===== src/rtl/fifo_wr_arbiter.sv =====
// Round-robin arbiter funnelling NUM_REQ producers into one FIFO write port, one write per 3-cycle slot.
// Optional stall counter enabled by defining FIFO_WR_ARBITER_STALL_CNT_EN.
module fifo_wr_arbiter #(
  parameter int DATA_WIDTH = 8,
  parameter int NUM_REQ    = 4
) (
  input  logic                          clock,
  input  logic                          reset,
  input  logic [NUM_REQ-1:0]            req,
  input  logic [NUM_REQ*DATA_WIDTH-1:0] req_data,
  input  logic                          fifo_full,
  output logic [NUM_REQ-1:0]            gnt,
  output logic                          write_en,
  output logic [DATA_WIDTH-1:0]         data_in,
`ifdef FIFO_WR_ARBITER_STALL_CNT_EN
  output logic [15:0]                   stall_cnt,
`endif
  output logic                          busy
);

  localparam int IDX_W = (NUM_REQ > 1) ? $clog2(NUM_REQ) : 1;

  typedef enum logic [1:0] {IDLE, GRANT, SETTLE} state_t;

  state_t                  state_reg, state_next;
  logic [IDX_W-1:0]        last_gnt_reg;
  logic [IDX_W-1:0]        sel_idx;
  logic                    sel_valid;
  logic                    take;
  logic [NUM_REQ-1:0]      gnt_reg;
  logic                    write_en_reg;
  logic [DATA_WIDTH-1:0]   data_in_reg;
  logic [DATA_WIDTH-1:0]   words [NUM_REQ];

  generate
    for (genvar gi = 0; gi < NUM_REQ; gi++) begin : g_unpack
      assign words[gi] = req_data[gi*DATA_WIDTH +: DATA_WIDTH];
    end
  endgenerate

  // Scan offsets from farthest to nearest so the nearest requester after last_gnt wins.
  always_comb begin
    logic [IDX_W:0] cand;
    cand      = '0;
    sel_idx   = '0;
    sel_valid = 1'b0;
    for (int k = NUM_REQ - 1; k >= 0; k--) begin
      cand = {1'b0, last_gnt_reg} + (IDX_W+1)'(k + 1);
      if (cand >= (IDX_W+1)'(NUM_REQ))
        cand = cand - (IDX_W+1)'(NUM_REQ);
      if (req[cand[IDX_W-1:0]]) begin
        sel_idx   = cand[IDX_W-1:0];
        sel_valid = 1'b1;
      end
    end
  end

  assign take = (state_reg == IDLE) && !fifo_full && sel_valid;

  always_ff @(posedge clock) begin
    if (reset)
      state_reg <= IDLE;
    else
      state_reg <= state_next;
  end

  always_comb begin
    state_next = state_reg;
    case (state_reg)
      IDLE:    if (take) state_next = GRANT;
      GRANT:   state_next = SETTLE;
      SETTLE:  state_next = IDLE;
      default: state_next = IDLE;
    endcase
  end

  always_comb begin
    busy = (state_reg != IDLE);
  end

  // Grant, strobe and word are loaded at the selecting edge so they are registered outputs in GRANT.
  always_ff @(posedge clock) begin
    if (reset) begin
      gnt_reg      <= '0;
      write_en_reg <= 1'b0;
      data_in_reg  <= '0;
      last_gnt_reg <= IDX_W'(NUM_REQ - 1);
    end else begin
      write_en_reg <= take;
      gnt_reg      <= take ? ({{(NUM_REQ-1){1'b0}}, 1'b1} << sel_idx) : '0;
      if (take) begin
        data_in_reg  <= words[sel_idx];
        last_gnt_reg <= sel_idx;
      end
    end
  end

  assign gnt      = gnt_reg;
  assign write_en = write_en_reg;
  assign data_in  = data_in_reg;

`ifdef FIFO_WR_ARBITER_STALL_CNT_EN
  logic [15:0] stall_cnt_reg;

  always_ff @(posedge clock) begin
    if (reset)
      stall_cnt_reg <= '0;
    else if ((state_reg == IDLE) && (|req) && fifo_full && (stall_cnt_reg != 16'hFFFF))
      stall_cnt_reg <= stall_cnt_reg + 16'd1;
  end

  assign stall_cnt = stall_cnt_reg;
`endif

endmodule


===== config.mk =====
export PLATFORM = asap7
export DESIGN_NAME = fifo_wr_arbiter
export DESIGN_NICKNAME = d
export VERILOG_FILES = /design/src/rtl/fifo_wr_arbiter.sv
export SDC_FILE = /design/constraint.sdc
export NUM_CORES = 1
export LEC_CHECK = 0
export ABC_CLOCK_PERIOD_IN_PS = 830
export BUFFER_PORTS_ARGS = -buffer_cell BUFx4_ASAP7_75t_R
export CAP_MARGIN = 40
export CORE_MARGIN = 3
export CORE_UTILIZATION = 52
export CORNER = WC
export DETAILED_ROUTE_END_ITERATION = 10
export GPL_ROUTABILITY_DRIVEN = 1
export PLACE_DENSITY = 0.86
export SETUP_SLACK_MARGIN = 2.0
export SLEW_MARGIN = 20
export SYNTH_ARGS = -nofsm -noshare
export SYNTH_HDL_FRONTEND = slang
export SYNTH_SLANG_ARGS = --single-unit

===== constraint.sdc =====
# times in ps, capacitances in fF
create_clock -name clock -period 830 [get_ports clock]
set_input_delay 41.5 -clock clock [delete_from_list [all_inputs] [get_ports clock]]
set_output_delay 41.5 -clock clock [all_outputs]
set_load 1 [all_outputs]

# Word level (Yosys, flattened, before mapping)
# Cells that the tools add are included.
# W data, S select, Z words.
# word_totals
regBits	17
in_bits	39
output_inout_bits	14
word_cells	58
# op_classes
addsub	8
order_cmp	9
eq_ne	2
shift	1
n_mux	25
n_bitwise	2
n_reduce_logical	6
# op_table
op	count
$mux W2	9
$bmux W8 S2	1
$mux W8	2
$ge A3 B3 Y1 const B	5
$lt A2 B3 Y1 const B	4
$bmux W1 S2	4
$mux W1	8
$sub A2 B1 Y2 const B	4
$add A2 B2 Y3 const B	2
$pmux W2 S2	1
$shl A1 B2 Y4 const A	1
$add A2 B1 Y3 const B	1
$add A2 B3 Y3 const B	1
$not A2 Y3	1
$eq A2 B1 Y1 const B	1
$logic_and A1 B1 Y1	2
$logic_not A2 Y1	1
$ne A2 B2 Y1 const B	1
$reduce_bool A2 Y1	1
$reduce_or A2 Y1	1
$logic_not A1 Y1	1
$not A1 Y1	1

# Longest topological paths before layout
# Gate-level depths: netlist (run 1).
# depth
ltp_word	13
mapped_depth	9

# Least setup slack after synthesis (run 1)
# Ideal clock, no wire load.
# synth_timing
path_kind	reg2reg
from	register last_gnt_reg[1]
to	register data_in_reg[1] (netlist: data_in[1])
arrival_time_ps	382.4
required_time_ps	801.4
setup_slack_ps	418.9
path_stages_with_launch	9
n_path_buf	3
period_less_slack_ps	411.1
cell_sequence	DFFHQNx1 > BUFx3 > AO21x1 > OA211x2 > BUFx2 > NOR2x1 > BUFx2 > AO21x1 > AO21x1
# synth_via
elab_chain_cells	13
# synth_lines
item	line_no	text
start: declaration	26	logic [IDX_W-1:0] last_gnt_reg;
start signal: assignment	87	last_gnt_reg <= IDX_W'(NUM_REQ - 1);
start signal: assignment	93	last_gnt_reg <= sel_idx;
$add A2 B3 Y3	48	cand = {1'b0, last_gnt_reg} + (IDX_W+1)'(k + 1);
$ge A3 B3 Y1 or $sub A2 B1 Y2 (tied branches)	49, 50	
$mux W2	49	if (cand >= (IDX_W+1)'(NUM_REQ))
$bmux W1 S2	51	if (req[cand[IDX_W-1:0]]) begin
$mux W1 (implied by the code)	51	
$mux W2 (4 in series)	51	
$not A2 Y3 (implied by the code)	92	data_in_reg <= words[sel_idx];
$bmux W8 S2	92	
$mux W8 (implied by the code) (2 in series)	92	
end signal: assignment	92	
end: declaration	32	logic [DATA_WIDTH-1:0] data_in_reg;
# Several ways; a longest one is shown, not always the timed one. The select of a mux whose other input is x is not followed.
# A chain may end at the register's enable or synchronous reset.

# Worst setup path in the final report (run 1)
# layout_timing
from	register last_gnt_reg[1]
to	register data_in_reg[5] (netlist: data_in[5])
# Same word-level chain as after synthesis.

==> results of run 1 <==
-- synthesized netlist by cell type --
| cell type | instances |
|---|---|
| OA211x2 | 2 |
| OR4x1 | 3 |
| AOI21x1 | 1 |
| OR2x2 | 2 |
| AOI22x1 | 2 |
| NAND2x1 | 1 |
| AO221x1 | 6 |
| DFFHQNx1 | 17 |
| AND3x1 | 16 |
| INVx4 | 1 |
| BUFx2 | 6 |
| AO32x1 | 8 |
| AO21x1 | 9 |
| OR3x1 | 3 |
| INVx1 | 20 |
| NAND3x2 | 1 |
| AND2x2 | 14 |
| NAND3x1 | 1 |
| BUFx6f | 1 |
| BUFx3 | 1 |
| NOR2x1 | 6 |
| AND4x1 | 6 |
| BUFx12f | 1 |
| AO22x1 | 3 |
-- routing by layer --
metal | GRT usage | share of wire | wire length [µm] | vias to the layer above
M1 | - | - | - | 560
M2 | 0.0646 | 0.28 | 131 | 690
M3 | 0.0742 | 0.43 | 205 | 136
M4 | 0.0259 | 0.15 | 72 | 34
M5 | 0.0402 | 0.14 | 65 | 0
M6 | 0 | 0 | 0 | 0
M7 | 0 | 0 | 0 | -
-- worst reg2reg max path: stages, from the launching register on --
cell,delay [ps]
DFFHQNx1,128
AO21x1,47
OA211x2,76
NOR2x1,81
AO22x1,54
AND2x2,30
OR3x1,22
-- where the power goes --
group / total, mW / internal [mW] / switching, mW
Combinational: 0.0179 / 0.0100 / 0.00771
Clock: 0.0193 / 0.0123 / 0.00691
Sequential: 0.0226 / 0.0216 / 0.000895
-- path summary, 6_finish.rpt --
kind,from,end,cells after the start
worst min register to register,state_reg[1],state_reg[1],1
worst min-delay path,reset,state_reg[1],3
worst max-delay path,last_gnt_reg[1],data_in[5],6
worst max register to register,last_gnt_reg[1],data_in[5],6
-- cell families after synthesis --
| family | Yosys count | share of synthesized area |
|---|---|---|
| and+or+nand+nor | 53 | 0.325 |
| AOI/OAI and AO/OA | 31 | 0.234 |
| buffers and inverters | 30 | 0.122 |
| DFF | 17 | 0.319 |
-- metrics by stage --
stage	utilization	total power, mW	hold slack [ps]	worst slack (ps)	instances
2_1_floorplan	-	0.0345	52.7	419	131
3_3_place_gp	0.758	0.0410	81.7	394	212
3_5_place_dp	0.758	0.0414	85.3	388	212
4_1_cts	0.782	0.0597	6.19	384	216
5_1_grt	0.782	0.0611	5.52	369	216
6_report	0.782	0.0598	5.00	380	216
-- layout make-up --
cell class,instances,share of cell area
clock buffer,4,0.0303
inverter,21,0.0444
multi-input combinational,84,0.400
sequential,17,0.229
tap,38,0.0511
timing repair buffer,52,0.245
==> qor.csv, run 1 <==
metric;value;unit
pwr/cell area;2760;mW/mm²
vias in the first global route;1337;
post-route cell area;21.7;µm²
# IOs;53;
fraction of layout cells with a size suffix above 1;0.427;
port buffer count;52;
total grt overflow;0;
setup TNS;0;ps
Post-CTS Setup Bufs;0;
max FFs per register;8;
critical path's largest stage delay;128;ps
CTS Buf Count;3;
CP Launch Type;flip-flop;
TritonCTS clock tree;done;
cell taking the most area after synthesis;DFFHQNx1;
Setup crit end kind;flip-flop;
DRT Pass-1 Iters;4;
Iteration-0 DRC Markers;45;
die width;11.5;µm
Crit-path slowest cell;DFFHQNx1;
Syn Area/Cell;0.119;µm²
DRC Markers;0;
Max FO, Critical Path;14;
register area share after synthesis;0.319;
min-delay worst type;input pin to flip-flop;
Netlist cell types;24;
gpl congestion;0.492;
Longest Clk Path Bufs;2;
count of final hold-check violations;0;
CP Class;flip-flop to flip-flop;
status;complete, no violations;
Area Growth Syn to Fin;39.5;%
H-tree levels;1;
die area;131;µm²
worst path bufs/invs;0;
Root Buffer Master;BUFx2;
n_diodes;0;
Via Count;1420;
final count of pins violating max slew;0;
Post-DRT Antenna Nets;0;
RSZ-0062 raised after global routing;false;
drt wl/cell;2.19;µm
clk sinks;17;
commonest non-fill, non-tap cell in the layout;BUFx4;
Yosys warnings;1;
Initial Util;0.561;
worst slew pin tran;153;ps
cts hold-fix bufs;0;
Vias/cell;6.57;
worst-path cell chain;AO21x1 > OA211x2 > NOR2x1 > AO22x1 > AND2x2 > OR3x1;
Reg2Reg Setup Slack;380;ps
Tmin final;450;ps
Post-Syn Area;15.5;µm²
fin crit share;0.542;
Synth top area share;0.319;
Final #Nets;218;
Die Y;11.5;µm
Worst Skew;7.49;ps
cts repair resizes;0;
Peak Freq;2220;MHz
Final Setup Violations;0;
FILL cells;159;
first-pass GRT wire length;685;µm
LEAKAGE;288;nW
post-synthesis sequential element count;17;
total track usage;0.0411;
crit-path leading delay family;compound AO/OA/AOI/OAI gates;
Core Rows;19;
overall routed net length;474;µm
CP required;887;ps
Post-DP Area;21.0;µm²
largest net degree at the start of global routing;17;
multi-input logic area;8.68;µm²
post-DP HPWL;399;µm
max_slew headroom;0.521;
Core ar.;27.7;µm²
clock slew at reported path FFs;56;ps
top area cells in the synthesized netlist;DFFHQNx1 (32%), AND3x1 (9.0%), AND2x2 (7.9%);
VDD IR max;0.00245;V
register area;4.96;µm²
Syn Inst Count;131;
most frequent cells in the layout;BUFx4 (52), INVx1 (20), DFFHQNx1 (17);
Max-cap violations;0;
arrival time worst endpoint;507;ps
clock latency at the later pin of the worst-skew pair;70;ps
Syn Nets;170;
Note: power is estimated with default switching activity, not from simulation.
==> inputs of run 2 (changes only) <==
Settings changed: ABC_CLOCK_PERIOD_IN_PS 830 to 470, CORE_UTILIZATION 52 to 48, PLACE_DENSITY 0.86 to 0.8.
Clock period 830 ps to 470 ps, I/O delays scaled along.
==> run 2 against run 1 <==
Worst hold slack improved by 14 ps. Critical path type unchanged. Flip-flop and latch count unchanged. Sequential share of layout area about the same. Final cell count up 2.8%. Largest power group unchanged.
==> qor.csv, run 2 (synthesis results as in run 1) <==
metric;value;unit
commonest non-fill, non-tap cell in the layout;BUFx4;
VDD IR max;0.00247;V
Setup crit end kind;flip-flop;
CTS Buf Count;3;
worst path bufs/invs;0;
Die Y;11.7;µm
Iteration-0 DRC Markers;33;
largest net degree at the start of global routing;17;
vias in the first global route;1352;
first-pass GRT wire length;690;µm
die width;11.7;µm
Place WS;59.7;ps
RSZ-0062 raised after global routing;false;
LEAKAGE;284;nW
cts hold-fix bufs;1;
pwr/cell area;4070;mW/mm²
n_diodes;0;
drt wl/cell;2.01;µm
worst slew pin tran;146;ps
# IOs;53;
max FFs per register;8;
clock slew at reported path FFs;44;ps
Worst Skew;4.72;ps
DRC Markers;0;
Crit-path slowest cell;DFFHQNx1;
setup TNS;0;ps
die area;137;µm²
critical path's largest stage delay;114;ps
port buffer count;52;
Final #Nets;222;
Total Power;0.0882;mW
Root Buffer Master;BUFx2;
Min Hold Slack;18.7;ps
clk sinks;17;
min-delay worst type;input pin to flip-flop;
clock latency at the later pin of the worst-skew pair;65;ps
CP required;534;ps
Via Count;1394;
Tmin final;417;ps
fin crit share;0.888;
CP Launch Type;flip-flop;
Post-DRT Antenna Nets;0;
Max-cap violations;0;
arrival time worst endpoint;481;ps
total grt overflow;0;
total track usage;0.0396;
Initial Util;0.512;
H-tree levels;1;
overall routed net length;447;µm
Core ar.;30.3;µm²
Peak Freq;2400;MHz
cts repair resizes;0;
CP Class;flip-flop to flip-flop;
Core Rows;20;
TritonCTS clock tree;done;
setup slack after layout;52.6;ps
DRT Pass-1 Iters;2;
Longest Clk Path Bufs;2;
count of final hold-check violations;0;
final core occ;0.714;
worst-path cell chain;NAND3x1 > OA211x2 > NOR2x1 > AO22x1 > AND2x2 > OR3x1;
max_slew headroom;0.544;
Final Setup Violations;0;
Area Growth Syn to Fin;39.4;%
Max FO, Critical Path;14;
Post-CTS Setup Bufs;0;
crit-path leading delay family;simple AND/OR/NAND/NOR gates;
Vias/cell;6.28;
fraction of layout cells with a size suffix above 1;0.440;
gpl congestion;0.476;
final count of pins violating max slew;0;
post-DP HPWL;397;µm
most frequent cells in the layout;BUFx4 (52), INVx1 (20), DFFHQNx1 (17);
status;complete, no violations;
[run 2: report_power, final]
| part | internal, mW | switching [mW] | total (mW) |
|---|---|---|---|
| clock | 0.00673 | 0.00997 | 0.0167 |
| combinational | 0.0181 | 0.0136 | 0.0318 |
| sequential | 0.0383 | 0.00129 | 0.0396 |
| total | 0.0631 | 0.0248 | 0.0882 |
[run 2: worst register-to-register path: stages, from the launching register on]
cell and delay, ps:
DFFHQNx1 114, NAND3x1 38, OA211x2 75, NOR2x1 61, AO22x1 56, AND2x2 30
OR3x1 43
[run 2: final timing paths]
check                  start            to  slack [ps]  depth (start not counted)
max          last_gnt_reg[0]    data_in[5]          53                          6
max reg2reg  last_gnt_reg[0]    data_in[5]          53                          6
min                    reset  state_reg[1]          19                          4
min reg2reg     state_reg[1]  state_reg[1]          82                          1
[run 2: per-stage QoR]
stage          cell area [µm²]  instances
3_5_place_dp              21.3        217
5_1_grt                   21.7        222
4_1_cts                   21.7        222
2_1_floorplan             15.5        131
3_3_place_gp              21.3        217
6_report                  21.7        222
[run 2: final cells by class]
| class | instances | area (µm²) |
|---|---|---|
| Timing Repair Buffer | 56 | 5.60 |
| Multi-Input combinational cell | 84 | 8.68 |
| Tap cell | 40 | 1.17 |
| Sequential cell | 17 | 4.96 |
| Fill cell | 175 | 8.68 |
| Clock buffer | 4 | 0.292 |
| Inverter | 21 | 0.962 |
[run 2: routing by layer]
metal,up-vias,wire (µm),global-route usage,part of all wire
M1,568,-,-,-
M2,694,145,0.0746,0.32
M3,97,176,0.0656,0.39
M4,35,61,0.0263,0.14
M5,0,63,0.0310,0.14
M6,0,0,0,0
M7,-,0,0,0
==> inputs of run 3 (changes only) <==
Settings changed: ABC_AREA set to 1, CORE_UTILIZATION 48 to 52, PLACE_DENSITY 0.8 to 0.82.
==> run 3 against run 2 <==
The run now ends with setup timing unresolved. First-iteration DRC count shrank 45%. Combinational power grew to 9.1 times the previous value. Sequential share of layout area shrank 6.9 points. Largest power group is now combinational logic. Register-to-register slack lost 65 ps. Largest cell class unchanged.
==> qor.csv, run 3 <==
metric;value;unit
Syn Nets;218;
WP depth;12;
CP Class;flip-flop to flip-flop;
Reg2Reg Depth;12;
Vias/cell;5.90;
Hold Startpoint;req_data[5];
worst slew pin tran;127;ps
CTS Buf Count;3;
DRT Pass-1 Iters;2;
Tmin final;482;ps
commonest non-fill, non-tap cell in the layout;BUFx4;
register area share after synthesis;0.244;
Area Growth Syn to Fin;53.1;%
worst-path cell chain;BUFx6f > BUFx12f > AND2x4 > OAI21x1 > AND2x2 > AOI21x1 > NAND2x2 > NAND2x2 > BUFx3 > OAI21x1 > OAI21x1 > OAI21x1;
Root Buffer Master;BUFx2;
overall routed net length;637;µm
n_diodes;0;
cell taking the most area after synthesis;DFFHQNx1;
first-pass GRT wire length;963;µm
Post-Syn Area;20.3;µm²
Synth top cells by count;INVx1 (33), OAI21x1 (29), NAND2x1 (19);
critical path's largest stage delay;96;ps
Iteration-0 DRC Markers;18;
crit-path leading delay family;simple AND/OR/NAND/NOR gates;
final core occ;0.842;
Final Setup Violations;7;
CP Launch Type;flip-flop;
failing checks;setup timing;
Core ar.;36.9;µm²
LEAKAGE;415;nW
Longest Clk Path Bufs;2;
port buffer count;52;
Final #Nets;313;
Critical Path Most Common Cell;OAI21x1;
Syn Inst Count;179;
pwr/cell area;11900;mW/mm²
top area cells in the synthesized netlist;DFFHQNx1 (24%), OAI21x1 (17%), NAND2x1 (8.2%);
setup slack after layout;-12.0;ps
Max FO, Critical Path;8;
RSZ-0062 raised after global routing;true;
vias in the first global route;1950;
max_slew headroom;0.602;
Syn Area/Cell;0.113;µm²
Hold Crit Depth;5;
Max-cap violations;0;
clk sinks;17;
post-DP HPWL;473;µm
total track usage;0.0512;
largest net degree at the start of global routing;11;
# IOs;53;
min-delay worst type;input pin to flip-flop;
ys async rst share;0;
fin crit share;1.03;
fraction of layout cells with a size suffix above 1;0.462;
status;finished, violations left;
total placed cells including tap cells;280;
Top FF cell, synth;DFFHQNx1;
Place WS;-21.3;ps
most frequent cells in the layout;BUFx4 (52), INVx1 (31), OAI21x1 (29);
Netlist cell types;24;
DRC Markers;0;
final count of pins violating max slew;0;
clock slew at reported path FFs;49;ps
Die Y;12.2;µm
Reg-to-Reg End;data_in[7];
Setup crit end kind;flip-flop;
Reg2Reg Setup Slack;-12;ps
Initial Util;0.550;
Synth top area share;0.244;
Post-DRT Antenna Nets;0;
clock latency at the later pin of the worst-skew pair;70;ps
Worst Skew;6.53;ps
count of non-filler cells in the finished layout;317;
die width;12.2;µm
Total Power;0.370;mW
worst path bufs/invs;3;
drt wl/cell;2.01;µm
count of final hold-check violations;0;
total grt overflow;0;
Via Count;1871;
setup TNS;-62.6;ps
max FFs per register;8;
H-tree levels;1;
Crit-path slowest cell;DFFHQNx1;
Core Rows;22;
Yosys warnings;1;
arrival time worst endpoint;532;ps
CP required;520;ps
TritonCTS clock tree;done;
worst r2r src;last_gnt_reg[0];
Peak Freq;2070;MHz
VDD IR max;0.00480;V
Hold Path Sink;data_in[5];
die area;150;µm²
post-synthesis sequential element count;17;
most common cell in the netlist;INVx1;
gpl congestion;0.512;
[run 3: cells by family (layout without fill, tap and decap cells)]
group           count (synthesis)  after routing  share of synthesized area
compound gates                 50             50                      0.281
flops                          17             17                      0.244
buf+inv                        39            131                      0.108
simple gates                   71             73                      0.351
xor+xnor                        2              2                     0.0158
[run 3: layout make-up]
class	count	area [µm²]
Clock buffer	4	0.423
Tap cell	44	1.28
Timing Repair Buffer	93	9.26
Multi-Input combinational cell	125	13.6
Inverter	34	1.53
Fill cell	158	5.83
Sequential cell	17	4.96
[run 3: worst max path at each step]
stage / start / to
finish: last_gnt_reg[0] / data_in[7]
global route: last_gnt_reg[0] / data_in[7]
CTS: last_gnt_reg[0] / data_in[6]
detailed placement: last_gnt_reg[0] / data_in[1]
global placement: last_gnt_reg[0] / data_in[1]
floorplan: last_gnt_reg[0] / data_in[1]
[run 3: routing by layer]
layer	wire (µm)	vias to the layer above	part of all wire	track usage
M1	-	757	-	-
M2	197	974	0.31	0.0879
M3	276	109	0.43	0.0920
M4	91	31	0.14	0.0348
M5	71	0	0.11	0.0395
M6	0	0	0	0
M7	0	-	0	0
[run 3: per-stage QoR]
stage | cell area, µm² | hold slack [ps]
2_1_floorplan | 20.3 | 18.8
3_3_place_gp | 27.2 | 56.3
3_5_place_dp | 27.2 | 57.9
4_1_cts | 30.1 | 16.0
5_1_grt | 31.1 | 13.8
6_report | 31.1 | 14.0
[run 3: what timing repair did]
action / CTS / global route
pin swaps: 20 / 21
setup buffers: 19 / 7
resized for setup: 12 / 8
cloned: 3 / 0
setup endpoints to repair: 10 / 10
hold endpoints to repair: 2 / 0
hold buffers: 4 / 0
[run 3: report_power, final]
group	total, mW	switching [mW]	internal (mW)	leakage [nW]
sequential	0.0574	0.00409	0.0533	46.8
combinational	0.289	0.152	0.137	361
clock	0.0239	0.0117	0.0121	7.07
total	0.370	0.167	0.203	415
[run 3: worst reg2reg max path: stages, from the launching register on]
cell	delay [ps]
DFFHQNx1	96
BUFx6f	42
BUFx12f	31
AND2x4	31
OAI21x1	25
AND2x2	38
AOI21x1	28
NAND2x2	38
NAND2x2	35
BUFx3	40
OAI21x1	20
OAI21x1	19
OAI21x1	21
